File: src/rtl/seq_match_fsm.sv
// Sequence recogniser: flags every occurrence of a DEPTH-symbol pattern in a
// stream of SYM_W-bit symbols, with a runtime-loadable pattern and saturating hit count.
module seq_match_fsm #(
  parameter int                       SYM_W    = 2,
  parameter int                       DEPTH    = 4,
  parameter logic [DEPTH*SYM_W-1:0]   PAT_INIT = 8'h78,
  parameter bit                       OVERLAP  = 1'b1,
  parameter bit                       MEALY    = 1'b1,
  parameter int                       CNT_W    = 8
) (
  input  logic                       clk,
  input  logic                       reset,
  input  logic                       clr,
  input  logic                       in_valid,
  input  logic [SYM_W-1:0]           in_sym,
  input  logic                       pat_we,
  input  logic [$clog2(DEPTH):0]     pat_idx,
  input  logic [SYM_W-1:0]           pat_sym,
  output logic                       match,
  output logic [CNT_W-1:0]           match_cnt,
  output logic [DEPTH-1:0]           prog
);

  // Handshake: in_valid qualifies in_sym and there is no ready; a symbol is
  // consumed on any edge where in_valid=1 and neither clr nor pat_we is high.

  logic [SYM_W-1:0] pat_q [DEPTH];
  logic [SYM_W-1:0] pat_d [DEPTH];
  logic [DEPTH-1:0] prog_q, prog_d, nxt;
  logic [CNT_W-1:0] cnt_q, cnt_d;
  logic             mreg_q, mreg_d;
  logic             accept, wr_ok, hit;

  always_ff @(posedge clk or posedge reset) begin
    if (reset) begin
      for (int k = 0; k < DEPTH; k++) pat_q[k] <= PAT_INIT[k*SYM_W +: SYM_W];
      prog_q <= '0;
      cnt_q  <= '0;
      mreg_q <= 1'b0;
    end else begin
      pat_q  <= pat_d;
      prog_q <= prog_d;
      cnt_q  <= cnt_d;
      mreg_q <= mreg_d;
    end
  end

  always_comb begin
    accept = in_valid & ~pat_we & ~clr;
    wr_ok  = pat_we && (int'(pat_idx) < DEPTH);

    // One bit per pattern prefix; several prefixes may be live at once.
    nxt    = '0;
    nxt[0] = (in_sym == pat_q[0]);
    for (int k = 1; k < DEPTH; k++) nxt[k] = prog_q[k-1] & (in_sym == pat_q[k]);
    hit = accept & nxt[DEPTH-1];

    prog_d = prog_q;
    if (clr || wr_ok)      prog_d = '0;
    else if (accept)       prog_d = (!OVERLAP && hit) ? '0 : nxt;

    // The pattern write still lands when clr is high.
    pat_d = pat_q;
    for (int k = 0; k < DEPTH; k++)
      if (wr_ok && int'(pat_idx) == k) pat_d[k] = pat_sym;

    cnt_d = cnt_q;
    if (clr)                      cnt_d = '0;
    else if (hit && cnt_q != '1)  cnt_d = cnt_q + 1'b1;

    mreg_d = hit;
  end

  assign match     = MEALY ? hit : mreg_q;
  assign match_cnt = cnt_q;
  assign prog      = prog_q;

endmodule

File: config.mk
export PLATFORM = ihp-sg13g2
export DESIGN_NAME = seq_match_fsm
export DESIGN_NICKNAME = d
export VERILOG_FILES = /design/src/rtl/seq_match_fsm.sv
export SDC_FILE = /design/constraint.sdc
export NUM_CORES = 1
export LEC_CHECK = 0
export BUFFER_PORTS_ARGS = -buffer_cell sg13g2_buf_4
export CAP_MARGIN = 5
export CORE_MARGIN = 22
export CORE_UTILIZATION = 45
export DETAILED_ROUTE_END_ITERATION = 8
export GPL_TIMING_DRIVEN = 0
export PLACE_DENSITY = 0.77
export SLEW_MARGIN = 20
export SYNTH_ARGS = -nofsm -noshare
export SYNTH_HDL_FRONTEND = slang
export SYNTH_SLANG_ARGS = --single-unit
File: constraint.sdc
create_clock -name clk -period 2.6 [get_ports clk]
set_input_delay 0.78 -clock clk [delete_from_list [all_inputs] [get_ports clk]]
set_output_delay 0.78 -clock clk [all_outputs]
set_load 0.1 [all_outputs]
File: ihp-sg13g2_excerpts/config.mk
# Some lines of ihp-sg13g2/config.mk
# The design's config.mk overrides what is set with ?=.
export DONT_USE_CELLS += \
sg13g2_lgcp_1 \
sg13g2_sighold \
sg13g2_slgcp_1 \
sg13g2_dfrbp_2
export IO_PLACER_V ?= Metal2
export IO_PLACER_H ?= Metal3
export CORE_MARGIN ?= 17.5
export PLACE_DENSITY ?= 0.65
export MIN_ROUTING_LAYER    ?= Metal2
export MAX_ROUTING_LAYER    ?= Metal5
File: ihp-sg13g2_excerpts/tech.lef
# Some lines of ihp-sg13g2/lef/sg13g2_tech.lef
LAYER Metal2
  TYPE ROUTING ;
  DIRECTION VERTICAL ;
  PITCH 0.48 ;
  WIDTH 0.20 ;
END Metal2
LAYER Metal3
  TYPE ROUTING ;
  DIRECTION HORIZONTAL ;
  PITCH 0.42 ;
  WIDTH 0.20 ;
END Metal3
LAYER Metal4
  TYPE ROUTING ;
  DIRECTION VERTICAL ;
  PITCH 0.48 ;
  WIDTH 0.20 ;
END Metal4
LAYER Metal5
  TYPE ROUTING ;
  DIRECTION HORIZONTAL ;
  PITCH 0.42 ;
  WIDTH 0.20 ;
END Metal5
# Some lines of ihp-sg13g2/lef/sg13g2_stdcell.lef
SITE CoreSite
  CLASS CORE ;
  SIZE 0.48 BY 3.78 ;
END CoreSite
File: ihp-sg13g2_excerpts/setRC.tcl
# Some lines of ihp-sg13g2/setRC.tcl
# kohm/um and pF/um, for estimates until the routed wires are extracted.
set_layer_rc -layer Metal2 -resistance 2.53519E-03 -capacitance 1.69121E-04
set_layer_rc -layer Metal3 -resistance 1.54329E-03 -capacitance 1.82832E-04
set_layer_rc -layer Metal4 -resistance 6.31424E-04 -capacitance 1.66454E-04
set_layer_rc -layer Metal5 -resistance 6.84051E-04 -capacitance 8.57431E-05
set_wire_rc -signal -resistance 2.07259E-03 -capacitance 1.73072E-04
set_wire_rc -clock -resistance 2.48603E-03 -capacitance 1.44812E-04
File: ihp-sg13g2_excerpts/cells.lib
/* Excerpt of the cell library that the flow read, with its values unchanged. Cells: for some kinds
   of gate, the type with the most instances after synthesis (run 1). Some cells of the worst setup
   path after synthesis (run 1) are included. Delay tables are given for some arcs of that path.
   Other cells, attributes and tables are omitted. */
/* ihp-sg13g2/lib/sg13g2_stdcell_typ_1p20V_25C.lib */
library (sg13g2_stdcell_typ_1p20V_25C) {
  delay_model : table_lookup;
  capacitive_load_unit (1,pf);
  leakage_power_unit : "1pW";
  time_unit : "1ns";
  voltage_unit : "1V";
  nom_temperature : 25;
  nom_voltage : 1.2;
  operating_conditions (sg13g2_stdcell_typ_1p20V_25C) {
    process : 1;
    temperature : 25;
    voltage : 1.2;
  }
  lu_table_template (TIMING_DELAY_7x7ds1) {
    variable_1 : input_net_transition;
    variable_2 : total_output_net_capacitance;
  }
  cell (sg13g2_buf_8) {
    area : 23.5872;
    pin (X) {
      direction : "output";
      function : "A";
      timing () {
        related_pin : "A";
        timing_sense : positive_unate;
        timing_type : combinational;
        cell_rise (TIMING_DELAY_7x7ds1) {
          index_1 ("0.0186, 0.0966, 0.174, 0.3294, 0.6408, 1.263, 2.5074");
          index_2 ("0.001, 0.1872, 0.312, 0.5184, 0.864, 1.44, 2.4");
          values ( \
            "0.0558704, 0.128711, 0.172578, 0.244419, 0.365035, 0.565099, 0.898737", \
            "0.0936785, 0.167695, 0.211413, 0.283443, 0.403843, 0.604508, 0.938082", \
            "0.118276, 0.194256, 0.23788, 0.309986, 0.430223, 0.630608, 0.964049", \
            "0.153844, 0.234287, 0.277558, 0.348997, 0.468887, 0.668695, 1.00243", \
            "0.202884, 0.292883, 0.335451, 0.406911, 0.526009, 0.725633, 1.05896", \
            "0.269509, 0.377137, 0.419155, 0.489546, 0.608051, 0.806617, 1.13888", \
            "0.359444, 0.487487, 0.536873, 0.606497, 0.725066, 0.923544, 1.25452" \
          );
        }
      }
    }
    pin (A) {
      direction : "input";
      capacitance : 0.00856578;
      rise_capacitance : 0.00870885;
      fall_capacitance : 0.00842272;
    }
  }
  cell (sg13g2_dfrbpq_1) {
    area : 48.9888;
    cell_leakage_power : 510.516;
    pin (Q) {
      direction : "output";
      function : "IQ";
    }
    pin (CLK) {
      direction : "input";
      capacitance : 0.00276968;
      rise_capacitance : 0.00296935;
      fall_capacitance : 0.00253673;
    }
    pin (D) {
      direction : "input";
      capacitance : 0.00141962;
      rise_capacitance : 0.00140953;
      fall_capacitance : 0.00142972;
    }
    pin (RESET_B) {
      direction : "input";
      capacitance : 0.00508666;
      rise_capacitance : 0.00509659;
      fall_capacitance : 0.00507838;
    }
    ff (IQ,IQN) {
      clear : "RESET_B'";
      clocked_on : "CLK";
      next_state : "D";
    }
  }
  cell (sg13g2_mux2_1) {
    area : 18.144;
    cell_leakage_power : 246.339;
    pin (X) {
      direction : "output";
      function : "(!S*A0)+(S*A1)";
    }
    pin (A0) {
      direction : "input";
      capacitance : 0.00278055;
      rise_capacitance : 0.00282301;
      fall_capacitance : 0.00273808;
    }
    pin (A1) {
      direction : "input";
      capacitance : 0.00288461;
      rise_capacitance : 0.0029269;
      fall_capacitance : 0.00284232;
    }
    pin (S) {
      direction : "input";
      capacitance : 0.00505031;
      rise_capacitance : 0.00509659;
      fall_capacitance : 0.00500403;
    }
  }
  cell (sg13g2_nand3_1) {
    area : 9.072;
    cell_leakage_power : 87.1848;
    pin (Y) {
      direction : "output";
      function : "!(A*B*C)";
    }
    pin (A) {
      direction : "input";
      capacitance : 0.00287977;
      rise_capacitance : 0.00291574;
      fall_capacitance : 0.0028438;
    }
    pin (B) {
      direction : "input";
      capacitance : 0.00300949;
      rise_capacitance : 0.00311491;
      fall_capacitance : 0.00290407;
    }
    pin (C) {
      direction : "input";
      capacitance : 0.00297917;
      rise_capacitance : 0.00310025;
      fall_capacitance : 0.00285809;
    }
  }
  cell (sg13g2_nor2_1) {
    area : 7.2576;
    cell_leakage_power : 82.9235;
    pin (Y) {
      direction : "output";
      function : "!(A+B)";
    }
    pin (A) {
      direction : "input";
      capacitance : 0.00304068;
      rise_capacitance : 0.00301218;
      fall_capacitance : 0.00306918;
    }
    pin (B) {
      direction : "input";
      capacitance : 0.00291906;
      rise_capacitance : 0.00299277;
      fall_capacitance : 0.00284534;
    }
  }
  cell (sg13g2_nor2b_2) {
    area : 12.7008;
    pin (Y) {
      direction : "output";
      function : "!(A+!B_N)";
      timing () {
        related_pin : "B_N";
        timing_sense : positive_unate;
        timing_type : combinational;
        cell_rise (TIMING_DELAY_7x7ds1) {
          index_1 ("0.0186, 0.0966, 0.174, 0.3294, 0.6408, 1.263, 2.5074");
          index_2 ("0.001, 0.0468, 0.078, 0.1296, 0.216, 0.36, 0.6");
          values ( \
            "0.0785573, 0.213982, 0.30378, 0.452294, 0.700361, 1.11411, 1.80351", \
            "0.116584, 0.252127, 0.34221, 0.490906, 0.739416, 1.15316, 1.84362", \
            "0.14183, 0.278166, 0.368214, 0.51686, 0.765546, 1.17908, 1.86885", \
            "0.178896, 0.316831, 0.406917, 0.555457, 0.803968, 1.21797, 1.90772", \
            "0.230183, 0.372619, 0.462722, 0.611102, 0.859727, 1.27363, 1.96328", \
            "0.299348, 0.451771, 0.541562, 0.690273, 0.938432, 1.35275, 2.04218", \
            "0.39223, 0.563752, 0.653312, 0.801278, 1.05065, 1.46385, 2.15312" \
          );
        }
      }
    }
    pin (A) {
      direction : "input";
      capacitance : 0.00567165;
      rise_capacitance : 0.00582798;
      fall_capacitance : 0.00551533;
    }
    pin (B_N) {
      direction : "input";
      capacitance : 0.00268047;
      rise_capacitance : 0.00272502;
      fall_capacitance : 0.00263592;
    }
  }
}
# The excerpt's cells in the synthesized netlist (run 1)
# synth_cells_by_type
cell	count	total_area_um2
dfrbpq_1	20	979.8
mux2_1	10	181.4
nor2_1	10	72.6
nand3_1	8	72.6
buf_8	1	23.6
nor2b_2	1	12.7
types not in the excerpt (21)	55	537.0
all cells	105	1879.7

# Cell delays on the worst setup path before layout (run 1)
# No wires, ideal clock.
# synth_path_start
path_kind	in2out
input_arrival_ns	0.7800
# synth_arcs
cell	pins	edge_in_out	input_slew_ns	fanout	output_load_pF	arc_delay_ns
nor2b_2	B_N -> Y	rise -> rise	0.0000	5	0.0152	0.1114
nand4_1	A -> Y	rise -> fall	0.0803	4	0.0144	0.1886
inv_2	A -> Y	fall -> rise	0.1946	2	0.0118	0.0720
buf_8	A -> X	rise -> rise	0.0599	10	0.1262	0.1253
# synth_path_end
t_arrival_ns	1.2772
required_time_ns	1.8200
path_slack_ns	0.5428

==> results.md, run 1 <==
* Final Hold Vio Count at 0
* Register area share after synthesis at a little over half
* Nets at roughly 160
* WS Path Type: in2out
* Min-Delay Path Class: reg2reg
* Clock latency on the worst-skew pair at 190 ps
* Setup_tns at 0 ps
* Metal4 wire length at around 140 um
* CP bufs+invs at 5
* Vias in the first global route at 865
* Area grow syn2layout at 23.6%
* Die width at around 110 um
* Placer Congestion at approximately 0.53
* Required time of the critical path at ~1800 ps
* Worst path max stage delay at ~220 ps
* Final min period at 2490 ps
* Dpl ws at around 10 ps
* IO buf count at 24
* Internal at about 520 uW
* First-pass GRT wire length at 5560 um
* Buffer depth of the longest clock path at 2
* Metal2 Wirelength at between 1500 and 2000 um
* Clk sinks at 20
* Routed len/inst at between 20 and 25 um
* Grt ovf at 0
* Worst Setup Slack, final at roughly 110 ps
* Drt via density at slightly above 6
* Total core area at approximately 3900 sq um
* CTS tree: built
* Synth warnings at 1
* Maximum vdd drop at ~2.6 mV
* Netlist cell types at 27
* Cell Pwr Density at roughly 270 nW/um^2
* DR WL Metal3 at roughly 1500 um
* Final clock skew at 7.06 ps
* Routed Wire Length at 3420 um
* Worst EP arrival at ~1700 ps
* Via Count at 851
* Max-fanout violation count at 0
* Initial core utilization at 48.3%
* Sw Pwr at between 90 and 100 uW
* Syn Std Cell Area at roughly 1900 sq um
* Final setup violation count at 0
* Crit Path Max Fanout at 8
* Fin. max-slew vios at 0
* Fill cell count at 202
* Post-Route Utilization at 59.7%
* Placed wire-length estimate at 2810 um
* Die H at ~110 um
* Crit-path slowest cell: buf_4
* Die ar. at about 12000 sq um
* CTS buffer count at 5
* Fraction of layout cells with a size suffix above 1 at between 20% and 30%
* Top Layer Used: Metal4
* Worst slew margin at between 80% and 90%
* Cell family with most CP delay: buffers and inverters
* N_taps at 0
* Flops & latches, synth at 20
* Worst Setup End Kind: output pin
* Final Cycle Share at between 90% and 100%
* Comb pwr share at roughly a tenth
* DRC violation count after routing at 0
* Reg power frac at between 70% and 80%
* Achievable Freq at around 400 MHz
* Largest net degree at the start of global routing at 9
* Clock power frac at roughly 16%
* Io pins at 25
* # resized after CTS at 0
* Pre-antenna DRT Iters at 4
* Hold_buf cts at 0
* Gate Count Post-Synth at between 100 and 150
* CP most frequent cell: buf_4
* Avg Inst Size Synth at ~18 sq um
* Switching Share at 16.0%
* Clk slew on worst S/H paths at 50 ps
* Post-DRT Antenna Nets at 0
* CTS H-tree lvls at 2
* Result of the run: complete, no violations
* Row cnt at 16
* Antenna cell count at 0
* Startpoint Class: input port
* CP Cell Sequence: buf_4, nor2b_2, nand4_1, inv_2, buf_8, buf_1, buf_4
* Initial antenna violation count at 0
* Postcts setup bufs at 0
* Max Cap Violations at 0
* Unrepaired setup endpoints after global routing: no
* CTS root buf: buf_2
* All-Layer GR Usage at 4.25%
* WHS at a little over 300 ps
* Least-Margin Pin Slew at about 280 ps
* Static Leakage at around 0.11 uW
* Net Count, Synth at 117
* DRT iter0 DRCs at 59
[flip-flops by register name, indices dropped and copies added (netlist names)]
name	flops
match_cnt	8
pat_q	8
prog	4
[synthesized netlist by cell type]
cell type  number  area share [%]
nand3_1         8             3.9
xor2_1          6             4.6
nand2b_1        1            0.48
or3_2           1            0.77
buf_8           1             1.3
and4_1          1            0.77
buf_1           1            0.39
nand4_1         4             2.3
inv_1           8             2.3
nand2_1         7             2.7
o21ai_1         1            0.48
nor4_1          2             1.2
a21o_1          1            0.68
nand3b_1        1            0.68
dfrbpq_1       20              52
nor2_1         10             3.9
and3_1          1            0.68
nor2b_2         1            0.68
a22oi_1         1            0.58
xnor2_1         2             1.5
a21oi_1         6             2.9
nor2b_1         3             1.4
a221oi_1        1            0.77
mux2_1         10             9.7
nor3_1          4             1.9
and2_1          2            0.97
inv_2           1            0.39
[path summary, 6_finish.rpt]
path / cells past startpoint / endpoint / slack (ps) / startpoint
worst max-delay path: 7 / match / 110 / in_valid
worst min-delay path: 2 / prog[3] / 310 / prog[3]
worst max register to register: 7 / match_cnt[3] / 1420 / pat_q[0]
worst min register to register: 2 / prog[3] / 310 / prog[3]
max in group asynchronous: 3 / prog[1] / 1500 / reset
min in group asynchronous: 3 / prog[3] / 970 / reset
[through the flow]
stage | cell area [sq um] | instances | total power [uW]
floorplan | 1880 | 105 | 504
global placement | 2230 | 129 | 524
detailed placement | 2260 | 134 | 527
CTS | 2310 | 139 | 624
global route | 2320 | 141 | 641
finish | 2320 | 141 | 620
[power groups by stage]
stage | registers [uW] | logic (uW) | clock network, uW
CTS | 459 | 61.7 | 104
floorplan | 465 | 38.3 | 0
global placement | 465 | 58.5 | 0
global route | 460 | 67.4 | 114
finish | 459 | 61.3 | 100
detailed placement | 466 | 61.6 | 0
[worst reg2reg max path, delay by kind of cell, from the launching register on]
kind	cells	stage delay, ps
buffers and inverters	3	300
AND/OR/NAND/NOR	2	300
flip-flops	1	210
multiplexers	1	150
XOR/XNOR	1	110
[cells by family (layout without fill, tap and decap cells)]
| kind of cell | Yosys count | count (layout) | share of synthesized area (%) |
|---|---|---|---|
| AOI/OAI and AO/OA | 10 | 10 | 5.40 |
| xor gates and xnor gates | 8 | 8 | 6.18 |
| buffers and inverters | 11 | 47 | 4.34 |
| and+or+nand+nor | 46 | 46 | 22.3 |
| muxes | 10 | 10 | 9.65 |
| DFF | 20 | 20 | 52.1 |
[cells in the final DEF, fill, tap and decap left out]
cell type,netlist,layout
nand3b_1,1,1
a221oi_1,1,1
buf_4,0,24
buf_2,0,5
buf_8,1,1
nand4_1,4,4
xor2_1,6,6
nand2_1,7,7
o21ai_1,1,1
a22oi_1,1,1
a21oi_1,6,6
inv_1,8,8
and3_1,1,1
nor2b_2,1,1
and4_1,1,1
nor4_1,2,2
nor2b_1,3,3
nand2b_1,1,1
buf_1,1,8
nor3_1,4,4
inv_2,1,1
or3_2,1,1
xnor2_1,2,2
nand3_1,8,8
nor2_1,10,10
mux2_1,10,10
dfrbpq_1,20,20
a21o_1,1,1
and2_1,2,2
[routing by layer]
metal / up-vias / GRT usage (%)
Metal4: 0 / 0
Metal5: - / 0
Metal2: 367 / 11.1
Metal1: 453 / -
Metal3: 31 / 6.51
[area by class of cell]
cell class                 count  area, sq um  area share [%]
multi-input combinational     74          818            35.2
inverter                       9         50.8            2.19
timing repair buffer          31          399            17.2
clock buffer                   5         45.4            1.95
sequential                    20          980            42.2
buffer                         2         30.8            1.33
No activity file was read; power rests on OpenSTA's default activity.
==> inputs of run 2 (changes only) <==
Settings changed: CORE_MARGIN 22 to unset, RECOVER_POWER set to 50.
==> results.md, run 2 (synthesis gave the netlist of run 1 again) <==
* Worst slew margin at 89.9% (was 89.0%)
* Die H at 99.6 um (was 109 um)
* Worst Setup Slack, final at 98.7 ps (was 107 ps)
* CTS root buf: buf_2 (unchanged)
* Final setup violation count at 0 (unchanged)
* Io pins at 25 (unchanged)
* Initial antenna violation count at 0 (unchanged)
* Fill cell count at 204 (was 202)
* Achievable Freq at 400 MHz (was 401 MHz)
* Required time of the critical path at 1820 ps (about the same)
* Nets at 154 (was 155)
* Placer Congestion at 0.530 (was 0.526)
* Least-Margin Pin Slew at 253 ps (was 275 ps)
* Fraction of layout cells with a size suffix above 1 at 22.1% (was 23.4%)
* Routed Wire Length at 3360 um (was 3420 um)
* DRC violation count after routing at 0 (unchanged)
* All-Layer GR Usage at 5.15% (was 4.25%)
* Max-fanout violation count at 0 (unchanged)
* Startpoint Class: input port (unchanged)
* Unrepaired setup endpoints after global routing: no (unchanged)
* Row cnt at 16 (unchanged)
* Drt via density at 5.85 (was 6.04)
* Area grow syn2layout at 22.9% (was 23.6%)
* Antenna cell count at 0 (unchanged)
* Worst EP arrival at 1720 ps (was 1710 ps)
* Dpl ws at -24.4 ps (was 10.2 ps)
* Result of the run: complete, no violations (unchanged)
* N_taps at 0 (unchanged)
* Buffer depth of the longest clock path at 2 (unchanged)
* Placed wire-length estimate at 2760 um (was 2810 um)
* Final min period at 2500 ps (was 2490 ps)
* Clk sinks at 20 (unchanged)
* Hold_buf cts at 0 (unchanged)
* Pre-antenna DRT Iters at 4 (unchanged)
* Largest net degree at the start of global routing at 9 (unchanged)
* Initial core utilization at 48.3% (unchanged)
* Total core area at 3890 sq um (unchanged)
* Commonest cells after routing, fill and taps aside: 22 x buf_4, 20 x dfrbpq_1, 10 x nor2_1, 10 x mux2_1 (was 24 x buf_4, 20 x dfrbpq_1, 10 x nor2_1, 10 x mux2_1)
* WS Path Type: in2out (unchanged)
* Crit Path Max Fanout at 8 (unchanged)
* IO buf count at 24 (unchanged)
* Grt ovf at 0 (unchanged)
* Clk slew on worst S/H paths at 50 ps (about the same)
* Die width at 99.6 um (was 109 um)
* Final clock skew at 4.56 ps (was 7.06 ps)
* Final Hold Vio Count at 0 (unchanged)
* Clock latency on the worst-skew pair at 190 ps (about the same)
* Pwr Total at 617 uW (was 620 uW)
* Maximum vdd drop at 3.46 mV (was 2.63 mV)
* CTS H-tree lvls at 2 (unchanged)
* Max Cap Violations at 0 (unchanged)
* Via Count at 819 (was 851)
* CTS buffer count at 5 (unchanged)
* Routed len/inst at 24.0 um (was 24.2 um)
* Multi-input gate area at 818 sq um (unchanged)
* Vias in the first global route at 811 (was 865)
* First-pass GRT wire length at 5240 um (was 5560 um)
* DRT iter0 DRCs at 65 (was 59)
* Worst Setup End Kind: output pin (unchanged)
* Commonest non-fill, non-tap cell in the layout: buf_4 (unchanged)
* Static Leakage at 0.113 uW (was 0.112 uW)
* Reg area at 980 sq um (unchanged)
* Final Cycle Share at 96.2% (was 95.9%)
* Fin. max-slew vios at 0 (unchanged)
* Post-DRT Antenna Nets at 0 (unchanged)
* CTS tree: built (unchanged)
* Cell Pwr Density at 267 nW/um^2 (about the same)
* Min-Delay Path Class: reg2reg (unchanged)
* Die ar. at 9930 sq um (was 11800 sq um)
-- run 2: metal layers --
layer | up-vias | track usage [%] | routed length (um)
Metal1 | 452 | - | -
Metal2 | 345 | 13.7 | 1810
Metal3 | 20 | 7.38 | 1390
Metal4 | 2 | 0.401 | 141
Metal5 | - | 0 | 15
-- run 2: cell type report --
type,instances,share of cell area [%]
plain buffers,2,1.34
clock buffers,5,1.96
inverters,9,2.20
multi-input cells,74,35.4
flip-flops and latches,20,42.4
repair buffers,30,16.7
-- run 2: power by group --
part	internal (uW)	switching [uW]
Sequential	447	11.7
Clock	38.2	58.8
Combinational	35.1	26.4
-- run 2: stage by stage --
step                      utilization, %  TNS, ps  cell area, sq um  hold slack (ps)  std cells
after global placement              57.3        0              2230              295        129
after floorplan                        -        0              1880              291        105
final                               59.4        0              2310              319        140
after global routing                59.4        0              2310              340        140
after CTS                           59.6        0              2320              320        140
after detailed placement            58.2    -24.4              2260              303        134
-- run 2: final timing paths --
check,from,slack [ps],cells after the start,endpoint
worst min register to register,prog[3],320,2,prog[3]
worst max register to register,pat_q[0],1390,7,match_cnt[5]
max in group asynchronous,reset,1340,3,pat_q[4]
min in group asynchronous,reset,1120,3,prog[3]
worst max-delay path,in_valid,100,7,match
worst min-delay path,prog[3],320,2,prog[3]
-- run 2: critical path, cell delays in order --
cell and delay (ps):
buf_4 60, nor2b_2 160, nand4_1 190, inv_2 70
buf_8 80, buf_1 160, buf_4 220
-- run 2: timing repair --
action | 4_1_cts | 5_1_grt
gates resized for setup | 0 | 0
setup buffers | 1 | 0
setup endpoints to repair | 1 | 0
endpoints found under the hold margin | 0 | 0
